--- src/rtl/msi_pkg.sv ---
// MSI/MESI controller shared encodings: line states, bus messages, FSM, events.
// MESI_EXCLUSIVE_EN enables the E state; otherwise code 11 recovers to I.
package msi_pkg;

  typedef enum logic [1:0] {
    ST_I = 2'b00,
    ST_M = 2'b01,
    ST_S = 2'b10,
    ST_E = 2'b11
  } line_st_e;

  typedef enum logic [1:0] {
    MSG_INV  = 2'b00,
    MSG_WM   = 2'b01,
    MSG_RM   = 2'b10,
    MSG_NONE = 2'b11
  } bus_msg_e;

  localparam bus_msg_e NONE_CODE = MSG_NONE;

  typedef enum logic [1:0] {
    F_IDLE = 2'b00,
    F_BUS  = 2'b01,
    F_RESP = 2'b10
  } fsm_e;

  typedef enum logic [3:0] {
    EV_NOP,
    EV_RD_HIT,
    EV_WR_HIT,
    EV_RD_MISS,
    EV_WR_MISS,
    EV_FILL_RM,
    EV_FILL_WM,
    EV_SN_RM,
    EV_SN_WM,
    EV_SN_INV
  } ev_e;

  // Without the E state, encoding 11 is illegal and reads as I.
  function automatic line_st_e san_st(input logic [1:0] s);
`ifdef MESI_EXCLUSIVE_EN
    return line_st_e'(s);
`else
    return (s == 2'b11) ? ST_I : line_st_e'(s);
`endif
  endfunction

endpackage

--- src/rtl/msi_next_state.sv ---
// Combinational line transition: state + CPU/snoop event -> next, msg, wb.
// Ports: st_i, ev_i, shared_i in; nxt_o, msg_o, wb_o out. Macro MESI_EXCLUSIVE_EN.
module msi_next_state
  import msi_pkg::*;
(
  input  line_st_e st_i,
  input  ev_e      ev_i,
  input  logic     shared_i,
  output line_st_e nxt_o,
  output bus_msg_e msg_o,
  output logic     wb_o
);

  line_st_e s;

`ifndef MESI_EXCLUSIVE_EN
  logic unused_shared;
  assign unused_shared = shared_i;
`endif

  always_comb begin
    s     = san_st(st_i);
    nxt_o = s;
    msg_o = NONE_CODE;
    wb_o  = 1'b0;
    case (ev_i)
      EV_WR_HIT: begin
        if (s == ST_E) nxt_o = ST_M;
        else if (s == ST_S) msg_o = MSG_INV;
      end
      EV_RD_MISS: begin
        msg_o = MSG_RM;
        wb_o  = (s == ST_M);
      end
      EV_WR_MISS: begin
        msg_o = MSG_WM;
        wb_o  = (s == ST_M);
      end
      EV_FILL_RM: begin
`ifdef MESI_EXCLUSIVE_EN
        nxt_o = shared_i ? ST_S : ST_E;
`else
        nxt_o = ST_S;
`endif
      end
      EV_FILL_WM: nxt_o = ST_M;
      EV_SN_RM: begin
        if (s == ST_M) begin
          nxt_o = ST_S;
          wb_o  = 1'b1;
        end else if (s == ST_E) begin
          nxt_o = ST_S;
        end
      end
      EV_SN_WM: begin
        wb_o  = (s == ST_M);
        nxt_o = ST_I;
      end
      // An INVALIDATE cannot legally target an M line; leave it alone.
      EV_SN_INV: begin
        if (s == ST_S || s == ST_E) nxt_o = ST_I;
      end
      default: ;
    endcase
  end

endmodule

--- src/rtl/msi_line_array_controller.sv ---
// Direct-mapped MSI coherence controller: CPU port, snooping bus, write-backs.
// Ports: cpu_req_*/cpu_resp_*, bus_out_*, snoop_*, bus_shared, wb_*. Macro MESI_EXCLUSIVE_EN.
module msi_line_array_controller
  import msi_pkg::*;
#(
  parameter int LINES = 4,
  parameter int TAG_W = 8,
  parameter int IDX_W = $clog2(LINES)
) (
  input  logic             clk,
  input  logic             reset,
  input  logic             cpu_req_valid,
  output logic             cpu_req_ready,
  input  logic             cpu_req_write,
  input  logic [IDX_W-1:0] cpu_req_index,
  input  logic [TAG_W-1:0] cpu_req_tag,
  output logic             cpu_resp_valid,
  output logic             cpu_resp_hit,
  output logic             bus_out_valid,
  input  logic             bus_out_ready,
  output logic [1:0]       bus_out_msg,
  output logic [IDX_W-1:0] bus_out_index,
  output logic [TAG_W-1:0] bus_out_tag,
  input  logic             snoop_valid,
  input  logic [1:0]       snoop_msg,
  input  logic [IDX_W-1:0] snoop_index,
  input  logic [TAG_W-1:0] snoop_tag,
  input  logic             bus_shared,
  output logic             wb_valid,
  output logic [IDX_W-1:0] wb_index,
  output logic [TAG_W-1:0] wb_tag
);

  line_st_e         st_q  [LINES];
  line_st_e         st_d  [LINES];
  logic [TAG_W-1:0] tag_q [LINES];
  logic [TAG_W-1:0] tag_d [LINES];

  fsm_e             fsm_q, fsm_d;
  logic             rv_q, rv_d;
  logic             rh_q, rh_d;
  logic             bv_q, bv_d;
  bus_msg_e         bm_q, bm_d;
  logic [IDX_W-1:0] bi_q, bi_d;
  logic [TAG_W-1:0] bt_q, bt_d;

  logic             accept, hshake;
  logic [IDX_W-1:0] cpu_idx;
  line_st_e         cpu_st, cpu_nxt;
  logic             cpu_hit, cpu_wb;
  ev_e              cpu_ev;
  bus_msg_e         cpu_msg;

  line_st_e         sn_st, sn_nxt;
  logic             sn_match, sn_wb;
  ev_e              sn_ev;
  bus_msg_e         sn_msg;

  assign cpu_req_ready = (fsm_q == F_IDLE) & ~snoop_valid & ~reset;
  assign accept        = cpu_req_ready & cpu_req_valid;
  assign hshake        = (fsm_q == F_BUS) & bus_out_ready;

  // During a pending request the CPU path works on the latched line.
  assign cpu_idx = (fsm_q == F_BUS) ? bi_q : cpu_req_index;
  assign cpu_st  = san_st(st_q[cpu_idx]);
  assign cpu_hit = (cpu_st != ST_I) & (tag_q[cpu_idx] == cpu_req_tag);

  always_comb begin
    cpu_ev = EV_NOP;
    if (accept) begin
      if (cpu_req_write) cpu_ev = cpu_hit ? EV_WR_HIT : EV_WR_MISS;
      else               cpu_ev = cpu_hit ? EV_RD_HIT : EV_RD_MISS;
    end else if (hshake) begin
      cpu_ev = (bm_q == MSG_RM) ? EV_FILL_RM : EV_FILL_WM;
    end
  end

  assign sn_st    = san_st(st_q[snoop_index]);
  assign sn_match = snoop_valid & (sn_st != ST_I) &
                    (tag_q[snoop_index] == snoop_tag);

  always_comb begin
    sn_ev = EV_NOP;
    if (sn_match) begin
      case (bus_msg_e'(snoop_msg))
        MSG_RM:  sn_ev = EV_SN_RM;
        MSG_WM:  sn_ev = EV_SN_WM;
        MSG_INV: sn_ev = EV_SN_INV;
        default: sn_ev = EV_NOP;
      endcase
    end
  end

  msi_next_state u_cpu_ns (
    .st_i     (cpu_st),
    .ev_i     (cpu_ev),
    .shared_i (bus_shared),
    .nxt_o    (cpu_nxt),
    .msg_o    (cpu_msg),
    .wb_o     (cpu_wb)
  );

  msi_next_state u_sn_ns (
    .st_i     (sn_st),
    .ev_i     (sn_ev),
    .shared_i (bus_shared),
    .nxt_o    (sn_nxt),
    .msg_o    (sn_msg),
    .wb_o     (sn_wb)
  );

  logic unused_sn_msg;
  assign unused_sn_msg = ^sn_msg;

  always_comb begin
    st_d  = st_q;
    tag_d = tag_q;
    fsm_d = fsm_q;
    rv_d  = 1'b0;
    rh_d  = 1'b0;
    bv_d  = bv_q;
    bm_d  = bm_q;
    bi_d  = bi_q;
    bt_d  = bt_q;
    if (sn_ev != EV_NOP) st_d[snoop_index] = sn_nxt;
    case (fsm_q)
      F_IDLE: begin
        if (accept) begin
          st_d[cpu_req_index] = cpu_nxt;
          if (cpu_msg == NONE_CODE) begin
            fsm_d = F_RESP;
            rv_d  = 1'b1;
            rh_d  = 1'b1;
          end else begin
            fsm_d = F_BUS;
            bv_d  = 1'b1;
            bm_d  = cpu_msg;
            bi_d  = cpu_req_index;
            bt_d  = cpu_req_tag;
          end
        end
      end
      F_BUS: begin
        if (hshake) begin
          // Fill overrides any same-cycle snoop on this line.
          st_d[bi_q]  = cpu_nxt;
          tag_d[bi_q] = bt_q;
          fsm_d = F_RESP;
          rv_d  = 1'b1;
          bv_d  = 1'b0;
          bm_d  = NONE_CODE;
          bi_d  = '0;
          bt_d  = '0;
        end else if (bm_q == MSG_INV && sn_ev != EV_NOP &&
                     snoop_index == bi_q && sn_nxt == ST_I) begin
          // Lost our S copy: the upgrade must now fetch the line.
          bm_d = MSG_WM;
        end
      end
      F_RESP: fsm_d = F_IDLE;
      default: begin
        fsm_d = F_IDLE;
        bv_d  = 1'b0;
        bm_d  = NONE_CODE;
        bi_d  = '0;
        bt_d  = '0;
      end
    endcase
  end

  always_ff @(posedge clk) begin
    if (reset) begin
      for (int i = 0; i < LINES; i++) begin
        st_q[i]  <= ST_I;
        tag_q[i] <= '0;
      end
      fsm_q <= F_IDLE;
      rv_q  <= 1'b0;
      rh_q  <= 1'b0;
      bv_q  <= 1'b0;
      bm_q  <= NONE_CODE;
      bi_q  <= '0;
      bt_q  <= '0;
    end else begin
      st_q  <= st_d;
      tag_q <= tag_d;
      fsm_q <= fsm_d;
      rv_q  <= rv_d;
      rh_q  <= rh_d;
      bv_q  <= bv_d;
      bm_q  <= bm_d;
      bi_q  <= bi_d;
      bt_q  <= bt_d;
    end
  end

  assign cpu_resp_valid = rv_q;
  assign cpu_resp_hit   = rh_q;
  assign bus_out_valid  = bv_q;
  assign bus_out_msg    = bm_q;
  assign bus_out_index  = bi_q;
  assign bus_out_tag    = bt_q;

  // Victim and snoop write-backs are mutually exclusive by construction.
  always_comb begin
    wb_valid = 1'b0;
    wb_index = '0;
    wb_tag   = '0;
    if (!reset) begin
      if (accept && cpu_wb) begin
        wb_valid = 1'b1;
        wb_index = cpu_req_index;
        wb_tag   = tag_q[cpu_req_index];
      end else if (sn_ev != EV_NOP && sn_wb) begin
        wb_valid = 1'b1;
        wb_index = snoop_index;
        wb_tag   = tag_q[snoop_index];
      end
    end
  end

endmodule

--- config.mk ---
export PLATFORM = asap7
export DESIGN_NAME = msi_line_array_controller
export DESIGN_NICKNAME = d
export VERILOG_FILES = /design/src/rtl/msi_pkg.sv /design/src/rtl/msi_next_state.sv /design/src/rtl/msi_line_array_controller.sv
export SDC_FILE = /design/constraint.sdc
export NUM_CORES = 1
export LEC_CHECK = 0
export ABC_AREA = 1
export BUFFER_PORTS_ARGS = -buffer_cell BUFx2_ASAP7_75t_R
export CAP_MARGIN = 20
export CORE_ASPECT_RATIO = 1.2
export CORE_UTILIZATION = 30
export CORNER = WC
export CTS_BUF_LIST = BUFx4_ASAP7_75t_R BUFx8_ASAP7_75t_R BUFx16f_ASAP7_75t_R
export CTS_CLUSTER_DIAMETER = 20
export DETAILED_ROUTE_END_ITERATION = 6
export HOLD_SLACK_MARGIN = 10.0
export MAX_ROUTING_LAYER = M5
export PLACE_DENSITY_LB_ADDON = 0.3
export SETUP_SLACK_MARGIN = 5.0
export SYNTH_ARGS = -nofsm -noshare
export SYNTH_HDL_FRONTEND = slang
export SYNTH_SLANG_ARGS = --single-unit
--- constraint.sdc ---
# times in ps, capacitances in fF
create_clock -name clk -period 2060 [get_ports clk]
set_clock_uncertainty 5 [all_clocks]
set_input_delay 412 -clock clk [delete_from_list [all_inputs] [get_ports clk]]
set_output_delay 412 -clock clk [all_outputs]
set_load 2 [all_outputs]
Word-level counts from Yosys, hierarchy flattened
Cells that the tools add are included.
{"block": "totals", "out_inout_bits": 27, "wordCells": 195, "ff_bits": 57, "in_bits": 29}
{"block": "classes", "bitwise": 15, "n_lt_le_gt_ge": 7, "n_reduce_logical": 24, "eq_ne": 39, "mux": 95}
{"operator": "2-to-1 mux 8 bit", "n": 16}
{"operator": "2-to-1 mux 2 bit", "n": 37}
{"operator": "binary-select mux 8 bit (select 2 bit)", "n": 3}
{"operator": "bitwise mux 32 bit", "n": 1}
{"operator": "== test 4 x 3 -> 1 bit, second input constant", "n": 8}
{"operator": "bitwise mux 8 bit", "n": 3}
{"operator": "== test 2 bit, second input constant", "n": 12}
{"operator": "case mux 2 bit (6 select lines)", "n": 2}
{"operator": "case mux 8 bit (3 select lines)", "n": 1}
{"operator": "case mux 2 bit (3 select lines)", "n": 3}
{"operator": "demux 8 bit (select 2 bit)", "n": 1}
{"operator": "== test 4 x 2 -> 1 bit, second input constant", "n": 4}
{"operator": "== test 4 bit, second input constant", "n": 4}
{"operator": "== test 8 bit", "n": 2}
{"operator": "case mux 8 bit (2 select lines)", "n": 1}
{"operator": "demux 2 bit (select 2 bit)", "n": 3}
{"operator": "greater-or-equal comparator 3 bit, second input constant", "n": 4}
{"operator": "NOT 2 -> 3 bit", "n": 4}
{"operator": "case mux 4 bit (3 select lines)", "n": 1}
{"operator": "2-to-1 mux 1 bit", "n": 11}
{"operator": "less-than comparator 3 x 1 -> 1 bit, second input constant", "n": 3}
{"operator": "2-to-1 mux 3 bit", "n": 3}
{"operator": "binary-select mux 2 bit (select 2 bit)", "n": 2}
{"operator": "== test 2 x 1 -> 1 bit, second input constant", "n": 4}
{"operator": "18 further kinds", "n": 47}

Longest topological paths before layout
Gate-level depths: netlist (run 1).
{"block": "depth", "ltp_word": 19, "depth_mapped": 19, "mapped_depth_nobuf": 17}

Cells and area by module
From an unflattened synthesis (run 1), not the netlist that was laid out.
{"block": "unflattened", "hier_cells": 766, "hier_area_um2": 85.745}
{"module": "msi_line_array_controller", "seq_area_each_um2": 16.621, "n_inst": 1, "area_per_inst_um2": 77.901, "cells_per_inst": 686}
{"module": "msi_next_state", "seq_area_each_um2": 0.000, "n_inst": 2, "area_per_inst_um2": 3.922, "cells_per_inst": 40}

Least setup slack after synthesis (run 1)
OpenSTA, ideal clock, no wires.
{"block": "synth_timing", "path_kind": "input port to output port", "startpoint": "in cpu_req_index[1]", "endpoint": "out wb_index[0]", "required_time_ps": 1643.0, "n_path_buf": 3, "cell_stages": 17, "slack_ps": 664.0, "t_arrival_ps": 979.0, "path_cell_list": "BUFx4f INVx2 OAI21x1 BUFx6f NAND2x2 INVx6 OAI21x1 NAND2x1 XOR2x2 NAND3x1 NOR2x1 AOI21x1 NOR2x2 BUFx4f NOR3x1 NOR2x1 NOR2x2"}
{"block": "synth_between", "elab_chain_len": 18, "word_cells_on_any_way": 30, "classes_between": "eq/ne: 8; mux: 17; bitwise: 2; reduce/logical: 3"}
{"item": "start, declared", "line": "msi_line_array_controller.sv:15", "source": "input logic [IDX_W-1:0] cpu_req_index,"}
{"item": "2-to-1 mux 2 bit *", "line": "msi_line_array_controller.sv:64", "source": "assign cpu_idx = (fsm_q == F_BUS) ? bi_q : cpu_req_index;"}
{"item": "NOT 2 -> 3 bit (not written as such) *", "line": "msi_line_array_controller.sv:65, msi_line_array_controller.sv:66"}
{"item": "binary-select mux 2 bit (select 2 bit)", "line": "msi_line_array_controller.sv:65", "source": "assign cpu_st = san_st(st_q[cpu_idx]);"}
{"item": "2-to-1 mux 2 bit (not written as such) (2 in a row)", "line": "msi_line_array_controller.sv:65"}
{"item": "== test 2 bit", "line": "msi_pkg.sv:45", "source": "return (s == 2'b11) ? ST_I : line_st_e'(s);"}
{"item": "2-to-1 mux 2 bit", "line": "msi_pkg.sv:45"}
{"item": "nonzero test 2 bit", "line": "msi_line_array_controller.sv:66", "source": "assign cpu_hit = (cpu_st != ST_I) & (tag_q[cpu_idx] == cpu_req_tag);"}
{"item": "bitwise AND 1 bit", "line": "msi_line_array_controller.sv:66"}
{"item": "2-to-1 mux 2 bit or 2-to-1 mux 3 bit (tied branches)", "line": "msi_line_array_controller.sv:72, msi_line_array_controller.sv:71"}
{"item": "2-to-1 mux 3 bit", "line": "msi_line_array_controller.sv:71", "source": "if (cpu_req_write) cpu_ev = cpu_hit ? EV_WR_HIT : EV_WR_MISS;"}
{"item": "2-to-1 mux 4 bit", "line": "msi_line_array_controller.sv:70", "source": "if (accept) begin"}
{"item": "== test 4 x 2 -> 1 bit (tied with other cells)", "line": "msi_next_state.sv:26", "source": "case (ev_i)"}
{"item": "OR reduction 3 bit (no source line)"}
{"item": "case mux 1 bit (2 select lines) *", "line": "msi_next_state.sv:26"}
{"item": "logical AND 1 bit *", "line": "msi_line_array_controller.sv:210", "source": "if (accept && cpu_wb) begin"}
{"item": "2-to-1 mux 2 bit *", "line": "msi_line_array_controller.sv:210"}
{"item": "2-to-1 mux 2 bit *", "line": "msi_line_array_controller.sv:209", "source": "if (!reset) begin"}
{"item": "end, declared", "line": "msi_line_array_controller.sv:30", "source": "output logic [IDX_W-1:0] wb_index,"}
Every way passes the cells marked *; elsewhere a longest branch is shown, timed or not. The select of a mux whose other input is x is not followed.

Worst setup path in the final report (run 1)
{"block": "layout_timing", "startpoint": "in cpu_req_index[1]", "endpoint": "out wb_tag[6]"}
{"block": "layout_between", "elab_chain_len": 18, "word_cells_on_any_way": 34, "classes_between": "eq/ne: 8; mux: 20; bitwise: 3; reduce/logical: 3"}
{"item": "2-to-1 mux 2 bit", "line": "msi_line_array_controller.sv:64"}
{"item": "NOT 2 -> 3 bit (not written as such)", "line": "msi_line_array_controller.sv:65, msi_line_array_controller.sv:66"}
{"item": "binary-select mux 2 bit (select 2 bit)", "line": "msi_line_array_controller.sv:65"}
{"item": "2-to-1 mux 2 bit (not written as such) (2 in a row)", "line": "msi_line_array_controller.sv:65"}
{"item": "== test 2 bit", "line": "msi_pkg.sv:45"}
{"item": "2-to-1 mux 2 bit", "line": "msi_pkg.sv:45"}
{"item": "nonzero test 2 bit", "line": "msi_line_array_controller.sv:66"}
{"item": "bitwise AND 1 bit", "line": "msi_line_array_controller.sv:66"}
{"item": "2-to-1 mux 2 bit or 2-to-1 mux 3 bit (tied branches)", "line": "msi_line_array_controller.sv:72, msi_line_array_controller.sv:71"}
{"item": "2-to-1 mux 3 bit", "line": "msi_line_array_controller.sv:71"}
{"item": "2-to-1 mux 4 bit", "line": "msi_line_array_controller.sv:70"}
{"item": "== test 4 x 2 -> 1 bit (tied with other cells)", "line": "msi_next_state.sv:26"}
{"item": "OR reduction 3 bit (no source line)"}
{"item": "case mux 1 bit (2 select lines)", "line": "msi_next_state.sv:26"}
{"item": "logical AND 1 bit", "line": "msi_line_array_controller.sv:210"}
{"item": "2-to-1 mux 8 bit *", "line": "msi_line_array_controller.sv:210"}
{"item": "2-to-1 mux 8 bit *", "line": "msi_line_array_controller.sv:209"}
{"item": "end, declared", "line": "msi_line_array_controller.sv:31", "source": "output logic [TAG_W-1:0] wb_tag"}
Marked as above.

==> results of run 1 <==
synthesized netlist by cell type:
library cell / number
XOR2x2: 8
AOI221x1: 11
NAND3x2: 1
BUFx4f: 3
BUFx2: 32
AND5x1: 1
INVx5: 2
AOI22x1: 4
INVx2: 9
NOR2x2: 10
NAND2x2: 2
NAND2x1: 79
INVx1: 113
AND2x2: 15
OA211x2: 11
DFFHQNx1: 57
OA21x2: 55
BUFx6f: 6
NOR2x1: 79
AO21x1: 20
XNOR2x2: 2
AOI21x1: 79
OAI21x1: 70
BUFx3: 4
OR3x1: 1
NAND3x1: 32
AO22x1: 8
NOR3x1: 15
INVx3: 2
AND3x1: 7
INVx6: 1
AOI211x1: 1
cells in the final DEF (no fill, tap or decap):
| master | synthesis | layout |
|---|---|---|
| AOI22x1 | 4 | 4 |
| AOI211x1 | 1 | 1 |
| OAI21x1 | 70 | 70 |
| INVx1 | 113 | 111 |
| OR3x1 | 1 | 1 |
| INVx3 | 2 | 2 |
| BUFx4 | 0 | 11 |
| INVx2 | 9 | 14 |
| BUFx2 | 32 | 62 |
| AO22x1 | 8 | 8 |
| NOR3x1 | 15 | 15 |
| AND5x1 | 1 | 1 |
| NAND3x1 | 32 | 32 |
| AND2x2 | 15 | 15 |
| AND3x1 | 7 | 7 |
| INVx6 | 1 | 1 |
| NAND2x1 | 79 | 79 |
| NOR2x2 | 10 | 10 |
| OA21x2 | 55 | 55 |
| XNOR2x2 | 2 | 2 |
| XOR2x2 | 8 | 8 |
| DFFHQNx1 | 57 | 57 |
| AOI221x1 | 11 | 11 |
| AOI21x1 | 79 | 79 |
| NAND3x2 | 1 | 1 |
| INVx5 | 2 | 2 |
| BUFx8 | 0 | 2 |
| AO21x1 | 20 | 20 |
| OA211x2 | 11 | 11 |
| NOR2x1 | 79 | 79 |
| NAND2x2 | 2 | 2 |
power groups by stage:
stage / clock [uW] / sequential, uW / combinational, uW
CTS: 20.4 / 27.1 / 12.6
floorplan: 0 / 27.8 / 10.5
detailed placement: 0 / 28.1 / 12.6
finish: 20.2 / 27.1 / 12.5
global placement: 0 / 28.1 / 12.5
global route: 21.2 / 27.1 / 13.1
flip-flops by register name, summed over array words and instances, names as in the netlist:
register        count
cpu_resp_hit        1
bus_out_tag         8
bus_out_valid       1
cpu_resp_valid      1
st_q                8
bus_out_index       2
fsm_q               2
tag_q              32
bus_out_msg         2
kinds of logic after synthesis:
logic type                count (synthesis)
buffers and inverters                   172
AOI/OAI and AO/OA                       259
and+or+nand+nor                         242
xor gates and xnor gates                 10
DFF                                      57
path summary, 6_finish.rpt:
path                                        to  depth (start not counted)
worst max-delay path                 wb_tag[6]                         20
worst min-delay path            bus_out_msg[1]                          1
worst max register to register   bus_out_valid                         18
worst min register to register  bus_out_msg[1]                          1
stage by stage:
stage	setup WS [ps]	utilization, %
floorplan	664.0	-
global placement	373.9	32.14
detailed placement	372.0	32.14
CTS	371.9	32.74
global route	338.0	32.74
finish	366.6	32.74
metal layers:
layer	track usage, %	share of wire [%]	up-vias
M1	-	-	2470
M2	16.63	41	3368
M3	15.41	51	226
M4	1.497	5.4	39
M5	1.895	2.6	0
M6	-	0	0
M7	-	0	-
cell type report:
cell class              count  area [um^2]
flip-flops and latches     57        16.62
repair buffers             62        4.520
clock buffers              13        1.473
multi-input cells         511        57.21
clock inverters             3       0.1750
fillers                  1394        184.6
well taps                 134        3.907
inverters                 127        5.963
==> impl_metrics.py, run 1 <==
metrics = {
    "floorplanning": {
        "die-width_um": 17.25,
        "dieArea_um2": 350.0,
        "die_h_um": 20.29,
        "core_um2": 274.5,
        "ios": 56,
        "initial_utilization_pct": 30.48,
        "rows": 67,
    },
    "critical_path": {
        "crit_type": "input pin to output port",
        "cp_num_buf_inv": 7,
        "crit_slowest_cell": "NAND2x2",
        "critical_path.top_delay_family": "buffers and inverters",
        "ff2ff_setup_slack_ps": 1050,
        "crit_arrival_ps": 1276,
        "cp_data_required_time_ps": 1643,
        "worstPathMaxFanout": 11,
        "critPathLaunch": "cpu_req_index[1]",
        "r2r_start": "fsm_q[0]",
        "critPathMaxStageDelay_ps": 113,
        "cp-start-kind": "input pin",
        "crit_path_cell_trace": "BUFx2 > INVx2 > OAI21x1 > NAND2x2 > INVx6 > OAI21x1 > INVx2 > OAI21x1 > NAND2x1 > NOR2x1 > NAND3x1 > OAI21x1 > OAI21x1 > NAND2x1 > BUFx2 > OAI21x1 > NAND2x1 > BUFx2 > NOR2x2 > BUFx2",
        "cpMostUsedCell": "OAI21x1",
        "crit_path_end_kind": "output port",
    },
    "synthesis": {
        "yosys.area_share.xor_xnor_pct": 1.917,
        "synth-compound-area-share_pct": 35.95,
        "synth_area_leader_cell": "DFFHQNx1",
        "ys_seq_area_share_pct": 19.86,
        "synth_nets": 769,
        "synth_top_area_share_pct": 19.86,
        "synth_comb_area_leader": "compound AO/OA/AOI/OAI gates",
        "synth_fa_ha_area_share_pct": 0,
        "synth-simple-area-share_pct": 30.51,
        "synth_warnings": 1,
        "synth.distinct_cells": 32,
        "netlist_top_cells_area": "DFFHQNx1, AOI21x1, OAI21x1, NAND2x1, NOR2x1",
        "synthCells": 740,
        "syn-cell-area_um2": 83.68,
        "ys_seq_elements": 57,
        "avgSynthCellArea_um2": 0.1131,
    },
    "global_routing": {
        "grt_start_max_net_pins": 35,
        "grt_overflow": 0,
        "grt_pass1_vias": 5664,
        "grt_pass1_wl_um": 3184,
        "gr-usage-all-layers_pct": 9.544,
    },
    "detailed_routing": {
        "drc": 0,
        "initialDrtViolationCount": 101,
        "m3_length_um": 1056,
        "wl_m2_um": 863,
        "drt_first_pass_iters": 4,
        "wl_um": 2087,
        "vias_per_cell": 6.729,
        "final_antenna_net_count": 0,
        "wl_per_cell_um": 2.301,
        "wl_m4_um": 112,
        "vias": 6103,
    },
    "clock_tree": {
        "cts.clk_slew.worst_paths_ps": 29,
        "hold_buffers": 0,
        "cts-root-buf": "BUFx4",
        "clk_latency_ps": 92,
        "cts_tree": "done",
        "cts_buffers": 9,
        "cts_resized": 0,
        "cts_htree_levels": 3,
        "cts_buffer_depth": 2,
        "cts_setup_buffers": 0,
        "clock_sinks": 57,
    },
    "pwr": {
        "p_sw_uw": 18.43,
        "p_leak_uw": 1.090,
        "p_int_uw": 40.19,
        "power_uw": 59.71,
        "combPwrFrac_pct": 20.9,
        "p_seq_share_pct": 45.3,
        "clkPwrFrac_pct": 33.8,
        "powerDensity_nw_per_um2": 664.4,
        "p_sw_share_pct": 30.87,
        "max-vdd-ir-drop_mv": 0.3255,
    },
    "placement": {
        "dp_hpwl_um": 1665,
        "place_area_um2": 88.22,
        "gp_congestion": 0.6141,
        "numPortBuffers": 54,
        "dp_cells": 891,
    },
    "hold_path": {
        "min_from": "bus_out_msg[1]",
        "min_path_type": "register to register",
    },
    "layout": {
        "final_cell_area_um2": 89.87,
        "diodes": 0,
        "drive_gt1_share_pct": 25.61,
        "fin_cells": 907,
        "area_delta_synth_final_pct": 7.405,
        "fin_nets": 797,
    },
    "timing": {
        "tightest_slew_ps": 222.5,
        "setup_viol_count_final": 0,
        "max_slew_margin_pct": 30.47,
        "fmax_ghz": 0.5905,
        "hold_violations": 0,
        "tns_ps": 0,
        "timing.final.crit_period_ps": 1693,
        "timing.final.crit_share_pct": 82.21,
        "rsz0062_at_grt": "false",
        "final_max_slew_viol_count": 0,
        "holdWs_ps": 77.86,
    },
    "run": {
        "cap_violations": 0,
    },
    "status": {
        "status": "complete, no violations",
    },
}
Note: power is estimated with default switching activity, not from simulation.
==> run 2: changes to the inputs <==
Clock period 2060 ps to 1730 ps, I/O delays scaled along.
==> run 2 against run 1 <==
Setup slack worse by 170 ps. Register-to-register slack worse by 310 ps. Critical path depth is 1 lower. Non-clock buffer count stayed put. Combinational power is 18% higher. Largest cell class unchanged. Cell count stayed put.
==> impl_metrics.py, run 2 (same netlist as run 1, synthesis figures left out) <==
metrics = {
    "timing": {
        "timing.final.crit_share_pct": 88.77,
        "hold_violations": 0,
        "tns_ps": 0,
        "setup_ws_ps": 194.3,
        "setup_viol_count_final": 0,
        "max_slew_margin_pct": 22.91,
        "fmax_ghz": 0.6512,
        "holdWs_ps": 76.15,
        "timing.final.crit_period_ps": 1536,
        "rsz0062_at_grt": "false",
        "tightest_slew_ps": 246.7,
        "final_max_slew_viol_count": 0,
    },
    "global_routing": {
        "grt_pass1_vias": 5639,
        "grt_overflow": 0,
        "grt_start_max_net_pins": 39,
        "grt_pass1_wl_um": 3182,
        "gr-usage-all-layers_pct": 9.466,
    },
    "floorplanning": {
        "dieArea_um2": 350.0,
        "rows": 67,
        "initial_utilization_pct": 30.48,
        "die-width_um": 17.25,
        "core_um2": 274.5,
        "die_h_um": 20.29,
        "ios": 56,
    },
    "placement": {
        "dp_hpwl_um": 1669,
        "dp_slack_ps": 190.2,
        "numPortBuffers": 54,
        "gp_congestion": 0.5983,
        "dp_cells": 891,
    },
    "layout": {
        "diodes": 0,
        "final_cell_mix": "INVx1, NAND2x1, NOR2x1, AOI21x1, OAI21x1",
        "drive_gt1_share_pct": 25.61,
        "fin_nets": 797,
        "largest-register": "tag_q",
        "area_delta_synth_final_pct": 7.335,
        "layout.cells.most_common": "INVx1",
        "fin_cells": 907,
        "largest_reg_flops": 32,
    },
    "detailed_routing": {
        "drt_first_pass_iters": 4,
        "initialDrtViolationCount": 93,
        "vias_per_cell": 6.757,
        "wl_per_cell_um": 2.303,
        "vias": 6129,
        "drc": 0,
        "final_antenna_net_count": 0,
        "wl_um": 2089,
    },
    "clock_tree": {
        "cts-root-buf": "BUFx4",
        "cts_resized": 0,
        "cts_setup_buffers": 0,
        "cts_tree": "done",
        "cts.clk_slew.worst_paths_ps": 32,
        "cts_buffers": 9,
        "clock_sinks": 57,
        "cts_htree_levels": 3,
        "cts_buffer_depth": 2,
        "clk_latency_ps": 91,
        "hold_buffers": 0,
    },
    "critical_path": {
        "cp_data_required_time_ps": 1379,
        "worstPathMaxFanout": 12,
        "crit_path_end_kind": "output port",
        "cp-start-kind": "input pin",
        "ff2ff_setup_slack_ps": 742,
        "crit_type": "input pin to output port",
        "crit_arrival_ps": 1185,
    },
    "pwr": {
        "p_int_uw": 47.24,
        "powerDensity_nw_per_um2": 782.7,
        "p_sw_share_pct": 31.25,
        "clkPwrFrac_pct": 33.3,
        "p_leak_uw": 1.087,
        "max-vdd-ir-drop_mv": 0.2290,
        "p_sw_uw": 21.97,
        "p_seq_share_pct": 45.8,
        "combPwrFrac_pct": 21.0,
    },
    "status": {
        "status": "complete, no violations",
    },
    "hold_path": {
        "min_path_type": "register to register",
    },
    "run": {
        "cap_violations": 0,
    },
}
## run 2: path summary, 6_finish.rpt
kind | start | endpoint | cells past startpoint
max reg2reg | fsm_q[0] | bus_out_valid | 18
min | bus_out_msg[1] | bus_out_msg[1] | 1
max | cpu_req_index[1] | wb_tag[6] | 19
min reg2reg | bus_out_msg[1] | bus_out_msg[1] | 1
## run 2: layer usage
metal	wire, um	vias to the layer above	global-route usage (%)
M1	-	2470	-
M2	870	3409	16.28
M3	1081	218	15.77
M4	93	32	1.286
M5	44	0	1.675
M6	0	0	-
M7	0	-	-
## run 2: per-stage QoR
| stage | power [uW] | instance area [um^2] | util, % |
|---|---|---|---|
| 2_1_floorplan | 45.38 | 83.67 | - |
| 3_3_place_gp | 48.16 | 88.22 | 32.14 |
| 3_5_place_dp | 48.20 | 88.22 | 32.14 |
| 4_1_cts | 70.60 | 89.81 | 32.72 |
| 5_1_grt | 72.35 | 89.81 | 32.72 |
| 6_report | 70.29 | 89.81 | 32.72 |
## run 2: cell type report
class                   count  area [um^2]
clock inverters             3       0.1895
clock buffers              13        1.400
repair buffers             62        4.520
inverters                 127        5.963
fillers                  1418        184.7
well taps                 134        3.907
flip-flops and latches     57        16.62
multi-input cells         511        57.21
## run 2: power groups by stage
stage / combinational (uW) / sequential [uW] / clock [uW]
2_1_floorplan: 12.3 / 33.1 / 0
3_3_place_gp: 14.8 / 33.4 / 0
3_5_place_dp: 14.8 / 33.4 / 0
4_1_cts: 14.9 / 32.2 / 23.6
5_1_grt: 15.4 / 32.2 / 24.7
6_report: 14.7 / 32.2 / 23.4
## run 2: critical path, cell delays in order
cell	delay, ps
BUFx2	40
INVx2	32
OAI21x1	71
NAND2x2	111
INVx6	51
OAI21x1	36
INVx2	24
OAI21x1	22
NAND2x1	19
NOR2x1	20
NAND3x1	26
NOR2x1	22
AOI21x1	38
NOR2x2	76
OAI21x1	31
NAND2x1	21
BUFx2	91
NOR2x2	42
BUFx2	42
==> run 3: changes to the inputs <==
Settings changed: SETUP_SLACK_MARGIN 5.0 to default.
Clock period 1730 ps to 1580 ps, I/O delays scaled along.
==> run 3 against run 2 <==
Combinational power increased by 9.5%. Core utilization increased by 0.064 points. Sequential power increased by 9.3%. Clock power increased by 14%. Hold slack improved by 0.88 ps. Power increased by 11%. Critical path depth decreased by 2. Highest routed layer unchanged. Critical path type unchanged. Setup slack got worse by 41 ps. Die area unchanged.
==> impl_metrics.py, run 3 (same netlist as run 1, synthesis figures left out) <==
metrics = {
    "clock_tree": {
        "cts_buffer_depth": 2,
        "clk_latency_ps": 92,
        "cts_htree_levels": 3,
        "cts_resized": 0,
        "cts_setup_buffers": 0,
        "cts-root-buf": "BUFx4",
        "hold_buffers": 0,
        "cts_tree": "done",
        "cts_buffers": 9,
        "cts.clk_slew.worst_paths_ps": 31,
        "clock_sinks": 57,
    },
    "layout": {
        "fin_cells": 908,
        "largest_reg_flops": 32,
        "multiInputGateArea_um2": 57.21,
        "n_fill_cell": 1388,
        "largest-register": "tag_q",
        "fin_nets": 798,
        "diodes": 0,
        "ff_latch_area_um2": 16.62,
        "final_cell_mix": "INVx1, NAND2x1, NOR2x1, AOI21x1, OAI21x1",
        "drive_gt1_share_pct": 25.71,
        "area_delta_synth_final_pct": 7.544,
        "final_cell_area_um2": 89.99,
        "utilization_pct": 32.78,
        "layout.cells.most_common": "INVx1",
    },
    "timing": {
        "hold_violations": 0,
        "setup_viol_count_final": 0,
        "final_max_slew_viol_count": 0,
        "tightest_slew_ps": 216.0,
        "setup_ws_ps": 153.0,
        "max_slew_margin_pct": 32.50,
        "timing.final.crit_share_pct": 90.32,
        "tns_ps": 0,
        "fmax_ghz": 0.7008,
        "rsz0062_at_grt": "false",
        "timing.final.crit_period_ps": 1427,
    },
    "detailed_routing": {
        "wl_m2_um": 855,
        "final_antenna_net_count": 0,
        "m3_length_um": 1064,
        "wl_m4_um": 133,
        "wl_per_cell_um": 2.324,
        "drt_first_pass_iters": 4,
        "vias_per_cell": 6.796,
        "vias": 6171,
        "drc": 0,
        "wl_um": 2110,
        "initialDrtViolationCount": 82,
    },
    "critical_path": {
        "reg2reg_depth": 17,
        "cp_num_buf_inv": 5,
        "critPathMaxStageDelay_ps": 115,
        "crit_type": "input pin to output port",
        "r2r_end": "bus_out_valid",
        "crit_path_cell_trace": "BUFx2 > INVx2 > OAI21x1 > NAND2x2 > INVx6 > OAI21x1 > NAND2x1 > XOR2x2 > NAND3x1 > NOR2x1 > AOI21x1 > NOR2x2 > OAI21x1 > NAND2x1 > BUFx3 > NOR2x2 > BUFx2",
        "crit_arrival_ps": 1106,
        "cp_data_required_time_ps": 1259,
        "critical_path.top_delay_family": "simple AND/OR/NAND/NOR gates",
        "r2r_start": "fsm_q[0]",
        "cpMostUsedCell": "OAI21x1",
        "ff2ff_setup_slack_ps": 612,
        "worstPathMaxFanout": 9,
        "crit_path_end_kind": "output port",
        "crit_slowest_cell": "NAND2x2",
        "cp-start-kind": "input pin",
    },
    "pwr": {
        "powerDensity_nw_per_um2": 865.2,
        "combPwrFrac_pct": 20.7,
        "p_seq_share_pct": 45.2,
        "p_sw_uw": 24.78,
        "p_sw_share_pct": 31.83,
        "clkPwrFrac_pct": 34.1,
        "p_leak_uw": 1.093,
        "max-vdd-ir-drop_mv": 0.2900,
        "p_int_uw": 51.98,
    },
    "floorplanning": {
        "initial_utilization_pct": 30.48,
        "die-width_um": 17.25,
        "rows": 67,
        "die_h_um": 20.29,
        "dieArea_um2": 350.0,
        "core_um2": 274.5,
        "ios": 56,
    },
    "hold_path": {
        "worstHoldPathCells": 1,
        "min_from": "bus_out_msg[1]",
        "holdPathEnd": "bus_out_msg[1]",
        "min_path_type": "register to register",
    },
    "global_routing": {
        "grt_start_max_net_pins": 27,
        "grt_overflow": 0,
        "gr-usage-all-layers_pct": 9.543,
        "grt_pass1_vias": 5707,
        "grt_pass1_wl_um": 3188,
    },
    "placement": {
        "dp_slack_ps": 159.1,
        "numPortBuffers": 54,
        "dp_hpwl_um": 1681,
        "gp_congestion": 0.6124,
        "dp_cells": 892,
        "place_area_um2": 88.33,
    },
    "run": {
        "cap_violations": 0,
    },
    "status": {
        "status": "complete, no violations",
    },
}
-- run 3: layout make-up --
cell class              count  share of cell area, %
flip-flops and latches     57                  18.47
multi-input cells         511                  63.58
clock inverters             5                 0.3564
clock buffers              11                  1.491
well taps                 134                  4.342
repair buffers             63                  5.136
inverters                 127                  6.627
-- run 3: routing by layer --
layer	track usage [%]	vias to the layer above	share of wire (%)
M1	-	2472	-
M2	16.16	3373	41
M3	15.81	285	50
M4	1.630	41	6.3
M5	1.744	0	2.7
M6	-	0	0
M7	-	-	0
-- run 3: how the worst max path moves through the flow --
stage,from,to,slack [ps],depth (start not counted)
global route,cpu_req_index[1],wb_tag[3],123,18
global placement,cpu_req_index[1],wb_tag[2],158,17
CTS,cpu_req_index[1],wb_tag[2],159,18
floorplan,cpu_req_index[1],wb_index[0],376,17
detailed placement,cpu_req_index[1],wb_tag[2],159,18
finish,cpu_req_index[1],wb_index[0],153,17
-- run 3: power by group through the flow --
| stage | Clock (uW) | Combinational, uW | Sequential [uW] |
|---|---|---|---|
| after global routing | 28.0 | 16.9 | 35.2 |
| after detailed placement | 0 | 16.2 | 36.5 |
| after global placement | 0 | 16.2 | 36.5 |
| final | 26.6 | 16.1 | 35.2 |
| after floorplan | 0 | 13.4 | 36.2 |
| after CTS | 27.0 | 16.2 | 35.2 |
-- run 3: per-stage QoR --
stage | total power, uW | hold WS [ps]
finish | 77.86 | 77.03
detailed placement | 52.73 | 77.58
global route | 80.10 | 79.28
global placement | 52.72 | 76.38
floorplan | 49.59 | 73.12
CTS | 78.45 | 77.99
